$ cat src/rtl/clk_div_ctrl.sv
// Programmable clock divider: 50% duty clk_div = clk_i / N (N = 2..255), glitch-free switch/stop at period end.
// Latency: divided clock starts high 1 cycle after en; a new divisor takes effect the cycle after period_tick.
// Backpressure: one pending divisor slot; cfg_ready stays low until the pending value is applied at wrap.
module clk_div_ctrl (
    input  logic       clk_i,
    input  logic       rst_n,
    input  logic       en,
    input  logic       cfg_valid,
    input  logic [7:0] cfg_div,
    output logic       cfg_ready,
    output logic       err,
    output logic       clk_div,
    output logic       running,
    output logic       period_tick
);

    typedef enum logic {
        IDLE = 1'b0,
        RUN  = 1'b1
    } state_t;

    state_t     state, state_nxt;
    logic [7:0] div_reg, div_nxt;
    logic [7:0] pend_div, pend_div_nxt;
    logic       pend_vld, pend_vld_nxt;
    logic [7:0] cnt, cnt_nxt;
    logic       p, p_nxt;
    logic       q;
    logic       err_q, err_nxt;
    logic       wr_acc, wr_bad, wr_ok, wrap;

    assign cfg_ready   = !pend_vld;
    assign running     = (state == RUN);
    assign wrap        = (state == RUN) && (cnt == div_reg - 8'd1);
    assign period_tick = wrap;
    assign err         = err_q;
    // Odd N stretches the high phase by the half-cycle-late copy of p.
    assign clk_div     = div_reg[0] ? (p | q) : p;

    assign wr_acc = cfg_valid && cfg_ready;
    assign wr_bad = wr_acc && (cfg_div < 8'd2);
    assign wr_ok  = wr_acc && !wr_bad;

    always_ff @(posedge clk_i or negedge rst_n) begin
        if (!rst_n) begin
            state    <= IDLE;
            div_reg  <= 8'd0;
            pend_div <= 8'd0;
            pend_vld <= 1'b0;
            cnt      <= 8'd0;
            p        <= 1'b0;
            err_q    <= 1'b0;
        end else begin
            state    <= state_nxt;
            div_reg  <= div_nxt;
            pend_div <= pend_div_nxt;
            pend_vld <= pend_vld_nxt;
            cnt      <= cnt_nxt;
            p        <= p_nxt;
            err_q    <= err_nxt;
        end
    end

    always_ff @(negedge clk_i or negedge rst_n) begin
        if (!rst_n) begin
            q <= 1'b0;
        end else begin
            q <= p;
        end
    end

    always_comb begin
        state_nxt    = state;
        div_nxt      = div_reg;
        pend_div_nxt = pend_div;
        pend_vld_nxt = pend_vld;
        cnt_nxt      = cnt;
        err_nxt      = wr_bad;
        case (state)
            IDLE: begin
                cnt_nxt = 8'd0;
                if (wr_ok) begin
                    div_nxt = cfg_div;
                end
                if (en && (div_reg >= 8'd2)) begin
                    state_nxt = RUN;
                end
            end
            RUN: begin
                if (wrap) begin
                    cnt_nxt = 8'd0;
                    if (pend_vld) begin
                        div_nxt      = pend_div;
                        pend_vld_nxt = 1'b0;
                    end
                    if (!en) begin
                        state_nxt = IDLE;
                    end
                end else begin
                    cnt_nxt = cnt + 8'd1;
                end
                // wr_ok implies pend_vld is clear, so this never collides with the wrap clear.
                if (wr_ok) begin
                    pend_div_nxt = cfg_div;
                    pend_vld_nxt = 1'b1;
                end
            end
            default: begin
                state_nxt = IDLE;
            end
        endcase
        p_nxt = (state_nxt == RUN) && (cnt_nxt < {1'b0, div_nxt[7:1]});
    end

endmodule

$ cat config.mk
export PLATFORM = ihp-sg13g2
export DESIGN_NAME = clk_div_ctrl
export DESIGN_NICKNAME = d
export VERILOG_FILES = /design/src/rtl/clk_div_ctrl.sv
export SDC_FILE = /design/constraint.sdc
export NUM_CORES = 1
export LEC_CHECK = 0
export ABC_AREA = 1
export CORE_AREA = 20 20 104 107
export CTS_CLUSTER_SIZE = 8
export DETAILED_ROUTE_END_ITERATION = 16
export DIE_AREA = 0 0 124 127
export DONT_BUFFER_PORTS = 1
export GPL_TIMING_DRIVEN = 0
export SYNTH_ARGS = -nofsm -noshare
export SYNTH_HDL_FRONTEND = slang
export SYNTH_SLANG_ARGS = --single-unit
export TNS_END_PERCENT = 50
$ cat constraint.sdc
create_clock -name clk_i -period 1.67 [get_ports clk_i]
set_input_delay 0.4175 -clock clk_i [delete_from_list [all_inputs] [get_ports clk_i]]
set_output_delay 0.4175 -clock clk_i [all_outputs]
set_load 0.02 [all_outputs]
Word level (Yosys, flattened, before mapping)

Cells that the tools add are included.

Bitwise gates (word level): 2
Reduce and logical (&&, ||, !) cells: 12
Equal/unequal tests: 4
Multipliers: 0
Mux-type cells: 13
Div/mod/pow operators: 0
Shift operators: 0
Add/subtract/negate cells: 2
Order comparisons: 3

Operators with widths:

| cell                                                  | number |
|---|---|
| 2-to-1 mux 8 bit                                      | 4 |
| one-hot mux 8 bit (2 select lines)                    | 2 |
| adder 8 x 1 -> 8 bit, second input constant           | 1 |
| equality test 8 bit                                   | 1 |
| >= comparator 8 x 2 -> 1 bit, second input constant   | 1 |
| < comparator 8 x 2 -> 1 bit, second input constant    | 1 |
| < comparator 8 x 7 -> 1 bit                           | 1 |
| subtractor 8 x 1 -> 8 bit, second input constant      | 1 |
| logical AND 1 bit                                     | 6 |
| 2-to-1 mux 1 bit                                      | 6 |
| inequality test 2 bit, second input constant          | 2 |
| AND reduction 2 bit                                   | 2 |
| AND reduction 3 bit                                   | 1 |
| logical NOT 1 bit                                     | 2 |
| inequality test 2 x 1 -> 1 bit, second input constant | 1 |
| one-hot mux 1 bit (2 select lines)                    | 1 |
| nonzero test 2 bit                                    | 1 |
| NOT 1 bit                                             | 1 |
| bitwise OR 1 bit                                      | 1 |

Memory bits (read-only): 0
RAM bits: 0
Memories: 0
Input bits: 12
Word-level logic and storage cells: 45
Latch bits: 0
Output and inout bits: 5
Register bits after elaboration: 29

Longest topological paths before layout

Gate-level depths: netlist of run 1.

Word-level depth: 9
Mapped depth: 21
Depth with buffers taken out: 21

==> reports/qor.csv, run 1 <==
metric,value,unit
CP Max Fanout,7,
CTS Buf Count,9,
HPWL Detailed,4.03,mm
Yosys top cell by area,dfrbpq_1,
gr busiest metal,Metal2,
Yosys cell types,26,
Worst setup SP type,flop,
drt wl/cell,22.1,um
Tightest Pin Transition,404,ps
syn nets,234,
WHS,288,ps
final net count,264,
Fin Clk Skew,8.05,ps
CTS H-Tree Depth,3,
RSZ-0062 raised after global routing,true,
Critical Path RT,1770,ps
pin count of the biggest net entering global routing,30,
first-pass GRT wire length,9.55,mm
CP Capture Type,flop,
Total GRT Usage,5.56,%
Final setup violation count,11,
register bit count reported by yosys,29,
grt Metal2 use,15.1,%
Vias,1492,
Metal3 Resource Use GR,8.16,%
Final Hold Violating Endpoints,0,
# DRC,0,
Ys Warns,1,
Rows,22,
CTS Sinks,29,
Max Buffers Root-to-Sink,2,
run status,"finished, violations left",
top-count cell post-synth,nand2_1,
number of global-route vias before repair,1584,
Hold Crit Class,input port to asynchronous set/reset pin,
Starting Density,43.7,%
setup TNS,-1840,ps
max_cap viols,0,
Die Area,15700,sq um
PD cells,849,nW/um^2
clock period minus worst slack,2120,ps
CP startpoint,div_reg[1],
worst path arrival time,2220,ps
failing checks,negative setup slack,
max-fanout violation count,0,
routability congestion estimate,0.490,
grt ovf,0,
reg2reg start,div_reg[1],
IO Pins,17,
Diodes inserted,0,
normalized max-slew margin,83.9,%
Routed Antenna Nets,0,
die extent in y,127,um
worst skew pair latency,220,ps
worst slack at placement,-543,ps
port bufs,0,
setup ws final,-450,ps
drt pass-1 iters,4,
final std cells w/o fill,257,
placed cell count,225,
Syn Std Cell Area,3040,sq um
core area,6950,sq um
Synth Area per Inst,13.7,sq um
area grow syn2layout,13.8,%
CTS Hold Bufs,0,
clk slew on worst S/H paths,40,ps
kind of critical path,flop to flop,
share of cells above drive strength 1,16.7,%
Tcrit/Tclk final,127,%
1st-iter DRT viols,69,
commonest register cell after synthesis,dfrbpq_1,
commonest cells in the netlist,"nand2_1 (50), dfrbpq_1 (29), inv_1 (29)",
Mapped Cells,222,
Pleak,229,nW
"Slew Viols, Final",0,
grt Metal4 use,0,%
Synth area leaders,"dfrbpq_1 (47%), nand2_1 (12%), nor2_1 (6.0%)",
chip width,124,um
sequential share of the synthesized area,46.8,%
# Taps,0,
total wire length,5.68,mm
mean number of vias per cell,5.81,
fmax,472,MHz
TritonCTS clock tree,done,
antenna violations before repair,0,
root buf cell,buf_4,
Max VDD drop,0.00726,V
top-area cell type share of the netlist area,46.8,%
-- report_power, final --
part / switching [mW] / internal (mW)
registers: 0.139 / 1.34
logic: 0.587 / 0.449
clock network: 0.191 / 0.231
-- layout by cell type (no fill, tap or decap), types with 2 or more instances in the layout --
cell type and count:
nand2_1 44, nor2_1 22, and2_1 4, a21oi_2 2, nor2b_1 2, xnor2_1 5, nor2b_2 2, nand4_1 3
a21oi_1 13, inv_1 30, nand2_2 10, a22oi_1 4, nor2_2 4, buf_1 20, nand3b_1 3, dfrbpq_2 2
inv_2 3, nand2b_1 2, nand3_1 13, buf_2 3, nor3_2 4, buf_4 10, o21ai_1 15, dfrbpq_1 27
mux2_1 2, nor3_1 3
-- stage by stage --
step	power [mW]	area, sq um	utilization, %
after detailed placement	2.37	3060	44.1
final	2.93	3450	49.7
after global placement	2.35	3040	43.8
after floorplan	2.18	3040	-
after CTS	2.85	3390	48.9
after global routing	3.15	3450	49.7
-- logic make-up (layout without fill, tap and decap cells) --
family / count (synthesis) / in the layout / share of synthesized area, %
xor gates and xnor gates: 6 / 6 / 2.87
buffers and inverters: 33 / 68 / 6.16
DFF: 29 / 29 / 46.8
muxes: 2 / 2 / 1.20
AOI/OAI and AO/OA: 35 / 35 / 11.0
and+or+nand+nor: 117 / 117 / 32.0
-- routing by layer --
metal / routed length [um] / vias to the layer above
Metal1: - / 811
Metal2: 3060 / 640
Metal3: 2390 / 41
Metal4: 230 / 0
Metal5: 0 / -
-- path summary, 6_finish.rpt --
check | to | slack (ps) | cells past startpoint
max in group asynchronous | q | 510 | 0
min in group clk_i | pend_div[4] | 290 | 2
worst min register to register | pend_div[4] | 290 | 2
worst max register to register | p | -450 | 19
worst min-delay path | pend_div[6] | 290 | 0
worst max-delay path | p | -450 | 19
-- layout make-up --
cell class,instances,area [sq um]
Timing Repair Buffer,19,167
Inverter,30,181
Sequential cell,29,1420
Multi-Input combinational cell,160,1490
Clock buffer,13,160
Fill cell,433,3490
Buffer,2,14.5
Clock inverter,4,21.8
-- worst max-delay path: stages, from the launching register on --
cell,delay (ps)
dfrbpq_2,200
nor2_2,100
nand3_1,170
buf_1,110
nand3_1,40
nand2_1,70
nor2_2,60
nand2_1,70
nor3_2,350
nand2_2,140
buf_8,110
buf_2,80
nor2b_2,50
nor3_2,40
buf_2,90
o21ai_1,100
nand2_2,70
nand2_2,30
nand2_2,50
a21oi_2,50
-- timing repair --
action / CTS / global route
pin swaps: 8 / 5
setup endpoints to repair: 11 / 25
endpoints found under the hold margin: 0 / 0
setup buffers: 18 / 5
resized for setup: 8 / 16
(Power assumes the default switching activity.)
==> run 2: changes to the inputs <==
--- a/config.mk
+++ b/config.mk
@@ -5,11 +5,10 @@
 export SDC_FILE = /design/constraint.sdc
 export NUM_CORES = 1
 export LEC_CHECK = 0
-export ABC_AREA = 1
-export CORE_AREA = 20 20 104 107
+export CORE_AREA = 20 20 108 111
 export CTS_CLUSTER_SIZE = 8
 export DETAILED_ROUTE_END_ITERATION = 16
-export DIE_AREA = 0 0 124 127
+export DIE_AREA = 0 0 128 131
 export DONT_BUFFER_PORTS = 1
 export GPL_TIMING_DRIVEN = 0
 export SYNTH_ARGS = -nofsm -noshare
==> run 2 against run 1 <==
  * The flow still finishes with violations (negative setup slack)
  * Highest routed layer unchanged
  * Combinational power rose by 38%
  * Area after synthesis up 10%
  * Clock power shrank 5.2%
==> reports/qor.csv, run 2 <==
metric,value,unit,change
WP buf/inv,2,,-2
setup ws final,-123,ps,+327 ps
Die Area,16800,sq um,+6.5%
HPWL Detailed,4.62,mm,+15%
Fin Clk Skew,10.9,ps,+2.84 ps
clock power share,12.0,%,-2.4 points
pin count of the biggest net entering global routing,30,,unchanged
CP startpoint,div_reg[2],,
most frequent cells in the layout,"buf_1 (26), dfrbpq_1 (24), inv_1 (19)",,
Rows,23,,+4.5%
commonest register cell after synthesis,dfrbpq_1,,
CP max-delay cell,or4_1,,
Diodes inserted,0,,unchanged
Synth Area per Inst,15.5,sq um,+13%
Sw Share,32.1,%,+0.78 points
CTS Hold Bufs,0,,unchanged
Routed Antenna Nets,0,,unchanged
final net count,272,,+3.0%
grt ovf,0,,unchanged
Critical Path Sink,p,,
routability congestion estimate,0.475,,-3.1%
CTS Buf Count,9,,unchanged
P_sw,1.07,mW,+16%
CP Max Fanout,7,,unchanged
worst slack at placement,-290,ps,+254 ps
antenna violations before repair,0,,unchanged
Yosys cell types,31,,+19%
Worst setup SP type,flop,,
CP Capture Type,flop,,
top-area cell type share of the netlist area,42.4,%,-4.4 points
Gate power share,43.4,%,+8.1 points
register bit count reported by yosys,29,,unchanged
placed cell count,222,,-1.3%
Tcrit/Tclk final,107,%,-20 points
worst skew pair latency,240,ps,+20 ps
port bufs,0,,unchanged
CTS Sinks,29,,unchanged
most frequent CP cell,o21ai_1,,
root buf cell,buf_4,,
die extent in y,131,um,+3.1%
area grow syn2layout,15.9,%,
CP max stage delay,240,ps,-110 ps
fmax,558,MHz,+18%
crit-path cells,"or4_1, nor4_2, o21ai_1, buf_2, a21o_1, buf_2, o21ai_1, a21oi_2, nor4_2, a21o_1, o21ai_1",,
Syn Std Cell Area,3350,sq um,+10%
commonest cells in the netlist,"dfrbpq_1 (29), and2_1 (18), inv_1 (16), nand2_1 (16), o21ai_1 (13)",,
syn nets,229,,-2.1%
max-fanout violation count,0,,unchanged
max_cap viols,0,,unchanged
Max VDD drop,0.00948,V,+31%
clk slew on worst S/H paths,40,ps,about the same
final std cells w/o fill,261,,+1.6%
kind of critical path,flop to flop,,
total wire length,6.92,mm,+22%
worst path arrival time,1900,ps,-320 ps
# DRC,0,,unchanged
drt pass-1 iters,4,,unchanged
sequential share of the synthesized area,42.4,%,-4.4 points
mean number of vias per cell,6.52,,+12%
IO Pins,17,,unchanged
Max Buffers Root-to-Sink,2,,unchanged
PD cells,856,nW/um^2,+0.82%
Vias,1701,,+14%
Worst R2R Setup Slack,-120,ps,+330 ps
Final Hold Violating Endpoints,0,,unchanged
run status,"finished, violations left",,
Worst path top cell family by delay,compound AO/OA/AOI/OAI gates,,
post-synthesis mux area share,5.41,%,+4.2 points
reg2reg start,div_reg[2],,
sequential power share,44.6,%,-5.7 points
number of global-route vias before repair,1742,,+10%
Pleak,253,nW,+10%
Total GRT Usage,6.13,%,+0.56 points
worst r2r path cells,11,,-8
top-count cell post-synth,dfrbpq_1,,
drt wl/cell,26.5,um,+20%
share of cells above drive strength 1,18.0,%,+1.3 points
Final setup violation count,4,,-7
Tightest Pin Transition,230,ps,-174 ps
RSZ-0062 raised after global routing,true,,
largest family of logic cells by synthesized area,simple AND/OR/NAND/NOR gates,,
"Slew Viols, Final",0,,unchanged
Simple-Gate Fraction of Synth Area,29.0,%,-3.0 points
Synth area leaders,"dfrbpq_1 (42%), mux2_1 (5.4%), and2_1 (4.9%)",,
Ys Warns,1,,unchanged
Mapped Cells,217,,-2.3%
first-pass GRT wire length,11.1,mm,+17%
chip width,128,um,+3.2%
internal power consumption,2.26,mW,+12%
Yosys top cell by area,dfrbpq_1,,
CTS H-Tree Depth,3,,unchanged
clock period minus worst slack,1790,ps,-327 ps
normalized max-slew margin,90.8,%,+6.9 points
Starting Density,43.9,%,+0.20 points
Compound-Gate Fraction of Synth Area,14.7,%,+3.7 points
failing checks,negative setup slack,,
area share of xor/xnor cells in the synthesized design,3.46,%,+0.59 points
"commonest non-fill, non-tap cell in the layout",buf_1,,
# Taps,0,,unchanged
Critical Path RT,1780,ps,about the same
1st-iter DRT viols,61,,-12%
RR Endpoint,p,,
TritonCTS clock tree,done,,
WP depth,11,,-8
post-layout util,50.9,%,+1.2 points
Hold Crit Class,input port to asynchronous set/reset pin,,
core area,7640,sq um,+10%
-- run 2: final cells by class --
| class | instances | area [sq um] |
|---|---|---|
| plain buffers | 8 | 92.5 |
| repair buffers | 32 | 310 |
| multi-input cells | 164 | 1820 |
| flip-flops and latches | 29 | 1430 |
| inverters | 15 | 81.6 |
| fillers | 451 | 3750 |
| clock buffers | 9 | 131 |
| clock inverters | 4 | 21.8 |
-- run 2: worst min-delay path by stage --
stage	endpoint	slack (ps)
after detailed placement	pend_div[6]	310
after CTS	cnt[3]	300
after floorplan	err	290
after global placement	pend_div[2]	310
after global routing	cnt[3]	270
final	cnt[3]	280
-- run 2: cell families after synthesis --
| family | Yosys count |
|---|---|
| AOI/OAI and AO/OA | 46 |
| DFF | 29 |
| muxes | 10 |
| xor gates and xnor gates | 8 |
| and+or+nand+nor | 100 |
| buffers and inverters | 24 |
-- run 2: power by group through the flow --
| stage | combinational [mW] | clock, mW | sequential [mW] |
|---|---|---|---|
| floorplan | 0.947 | 0.00447 | 1.45 |
| finish | 1.44 | 0.400 | 1.48 |
| global route | 1.58 | 0.441 | 1.51 |
| global placement | 1.12 | 0.00447 | 1.50 |
| CTS | 1.38 | 0.404 | 1.48 |
| detailed placement | 1.16 | 0.00447 | 1.49 |
-- run 2: metal layers --
layer | global-route usage, % | up-vias | wire length (um)
Metal1 | - | 874 | -
Metal2 | 16.1 | 782 | 3730
Metal3 | 8.86 | 45 | 2930
Metal4 | 0.328 | 0 | 267
Metal5 | 0 | - | 0
-- run 2: per-stage QoR --
stage	TNS (ps)	power, mW	area (sq um)	hold WS [ps]
6_report	-421	3.33	3890	280
5_1_grt	-713	3.53	3890	271
4_1_cts	-315	3.27	3840	297
3_5_place_dp	-310	2.65	3390	310
3_3_place_gp	-270	2.63	3350	309
2_1_floorplan	0	2.40	3350	294
-- run 2: repair_timing --
action | CTS | global route
hold endpoints to repair | 0 | 0
pin swaps | 19 | 14
setup endpoints to repair | 4 | 5
cloned | 0 | 0
setup buffers | 27 | 5
gates resized for setup | 18 | 7
==> run 3: changes to the inputs <==
==> constraint.sdc (replaced) <==
create_clock -name clk_i -period 1.67 [get_ports clk_i]
set_input_delay 0.334 -clock clk_i [delete_from_list [all_inputs] [get_ports clk_i]]
set_output_delay 0.334 -clock clk_i [all_outputs]
set_load 0.02 [all_outputs]
==> run 3 against run 2 <==
  * The run still ends with negative setup slack unresolved
  * Sequential share of layout area decreased by 0.42 points
  * Combinational power increased by 3%
  * Final cell count increased by 3.8%
  * Maximum frequency decreased by 0.57%
  * Via count increased by 0.88%
  * Non-clock buffer count increased by 10
  * Sequential cell count unchanged
  * Count of clock-buffer cells in the layout unchanged
  * Core utilization increased by 0.59 points
  * Design area increased by 1.2%
  * Setup slack got worse by 10 ps
  * Clock skew decreased by 0.90 ps
  * Critical path type unchanged
  * Largest power group unchanged
  * Highest routed layer unchanged
==> reports/qor.csv, run 3 (same netlist as run 2, synthesis figures left out) <==
metric,value,unit,change
routed wl Metal3,2.94,mm,+0.24%
die extent in y,131,um,unchanged
Rows,23,,unchanged
mean number of vias per cell,6.33,,-2.8%
Fin Clk Skew,9.99,ps,-0.897 ps
pin count of the biggest net entering global routing,30,,unchanged
Tightest Pin Transition,232,ps,+2.07 ps
most frequent CP cell,buf_1,,
antenna violations before repair,0,,unchanged
worst skew pair latency,230,ps,about the same
length of routed wiring on Metal2,3.71,mm,-0.35%
Final setup violation count,4,,unchanged
HPWL Detailed,4.62,mm,unchanged
root buf cell,buf_4,,
clk slew on worst S/H paths,40,ps,about the same
RSZ-0062 raised after global routing,true,,
Sw Share,31.8,%,-0.23 points
Diodes inserted,0,,unchanged
internal power consumption,2.29,mW,+1.2%
IO Pins,17,,unchanged
setup TNS,-353,ps,+67.6 ps
"commonest non-fill, non-tap cell in the layout",buf_1,,
area grow syn2layout,17.3,%,
clock power share,11.8,%,-0.2 points
Hold Crit Class,input port to asynchronous set/reset pin,,
clock period minus worst slack,1800,ps,+10.4 ps
Tcrit/Tclk final,108,%,+0.62 points
Max VDD drop,0.00951,V,+0.39%
final net count,282,,+3.7%
CP max-delay cell,a221oi_1,,
CP Max Fanout,8,,+1
Routed Antenna Nets,0,,unchanged
1st-iter DRT viols,66,,+8.2%
CTS Hold Bufs,0,,unchanged
grt ovf,0,,unchanged
PD cells,853,nW/um^2,-0.33%
total wire length,6.94,mm,+0.27%
setup ws final,-133,ps,-10.4 ps
chip width,128,um,unchanged
routability congestion estimate,0.475,,unchanged
CTS H-Tree Depth,3,,unchanged
# Taps,0,,unchanged
Final Hold Violating Endpoints,0,,unchanged
Pleak,250,nW,-1.4%
core area,7640,sq um,unchanged
most frequent cells in the layout,"buf_1 (39), dfrbpq_1 (24), inv_1 (19)",,
worst slack at placement,-290,ps,unchanged
P_sw,1.07,mW,+0.10%
"Slew Viols, Final",0,,unchanged
fmax,555,MHz,-0.57%
sequential power share,44.0,%,-0.6 points
worst path arrival time,1920,ps,+20 ps
WP buf/inv,10,,+8
# DRC,0,,unchanged
drt wl/cell,25.6,um,-3.4%
Max Buffers Root-to-Sink,2,,unchanged
first-pass GRT wire length,11.1,mm,about the same
kind of critical path,flop to flop,,
max-fanout violation count,0,,unchanged
run status,"finished, violations left",,
share of cells above drive strength 1,14.8,%,-3.2 points
Total GRT Usage,6.13,%,unchanged
Worst setup SP type,flop,,
failing checks,negative setup slack,,
Gate power share,44.2,%,+0.8 points
max_cap viols,0,,unchanged
Metal4 WL post-DR,290,um,+8.6%
port bufs,0,,unchanged
Starting Density,43.9,%,unchanged
Die Area,16800,sq um,unchanged
Design Power,3.35,mW,+0.83%
Worst path top cell family by delay,buffers and inverters,,
TritonCTS clock tree,done,,
CTS Sinks,29,,unchanged
CTS Buf Count,9,,unchanged
filler cell count,455,,+0.89%
Vias,1716,,+0.88%
CP Capture Type,flop,,
Critical Path RT,1790,ps,about the same
number of global-route vias before repair,1739,,-0.17%
normalized max-slew margin,90.7,%,about the same
crit-path cells,"nor4_2, buf_1, nand2_1, a21oi_2, a21oi_2, buf_8, buf_16, a221oi_1, buf_1, buf_1, buf_1, buf_1, buf_1, buf_1, buf_1",,
CP max stage delay,240,ps,about the same
drt pass-1 iters,4,,unchanged
run 3: area by class of cell:
| type | instances | area [sq um] | share of cell area [%] |
|---|---|---|---|
| multi-input combinational | 164 | 1790 | 45.6 |
| inverter | 15 | 81.6 | 2.08 |
| buffer | 8 | 102 | 2.58 |
| timing repair buffer | 42 | 372 | 9.46 |
| clock inverter | 4 | 21.8 | 0.554 |
| clock buffer | 9 | 131 | 3.32 |
| sequential | 29 | 1430 | 36.4 |
run 3: worst paths after layout:
path / slack (ps) / cells past startpoint / startpoint / end
max in group asynchronous: 590 / 0 / rst_n / q
setup / recovery: -130 / 15 / div_reg[4] / cnt[3]
setup reg to reg: -130 / 15 / div_reg[4] / cnt[3]
hold / removal: 200 / 0 / rst_n / cnt[3]
min in group clk_i: 230 / 2 / cfg_valid / err
hold reg to reg: 320 / 1 / pend_div[6] / pend_div[6]
run 3: layer usage:
metal | global-route usage, % | vias to the layer above | part of all wire, %
Metal1 | - | 892 | -
Metal5 | 0 | - | 0
Metal4 | 0.328 | 0 | 4.2
Metal3 | 8.97 | 43 | 42
Metal2 | 16.0 | 781 | 54
run 3: stage by stage:
stage	utilization, %	cell area (sq um)	cells	hold slack (ps)
2_1_floorplan	-	3350	217	294
3_3_place_gp	43.9	3350	217	309
3_5_place_dp	44.4	3390	222	310
4_1_cts	50.9	3880	267	213
5_1_grt	51.5	3930	271	188
6_report	51.5	3930	271	199
run 3: power groups by stage:
| stage | clock (mW) | combinational [mW] | sequential, mW |
|---|---|---|---|
| 6_report | 0.397 | 1.48 | 1.48 |
| 5_1_grt | 0.441 | 1.62 | 1.50 |
| 4_1_cts | 0.404 | 1.41 | 1.48 |
| 3_5_place_dp | 0.00447 | 1.16 | 1.49 |
| 3_3_place_gp | 0.00447 | 1.12 | 1.50 |
| 2_1_floorplan | 0.00447 | 0.947 | 1.45 |
run 3: timing repair:
item                                    CTS  global route
gates resized for setup                  19             2
setup buffers                            33             4
endpoints found under the setup margin    4             5
pin swaps                                19             7
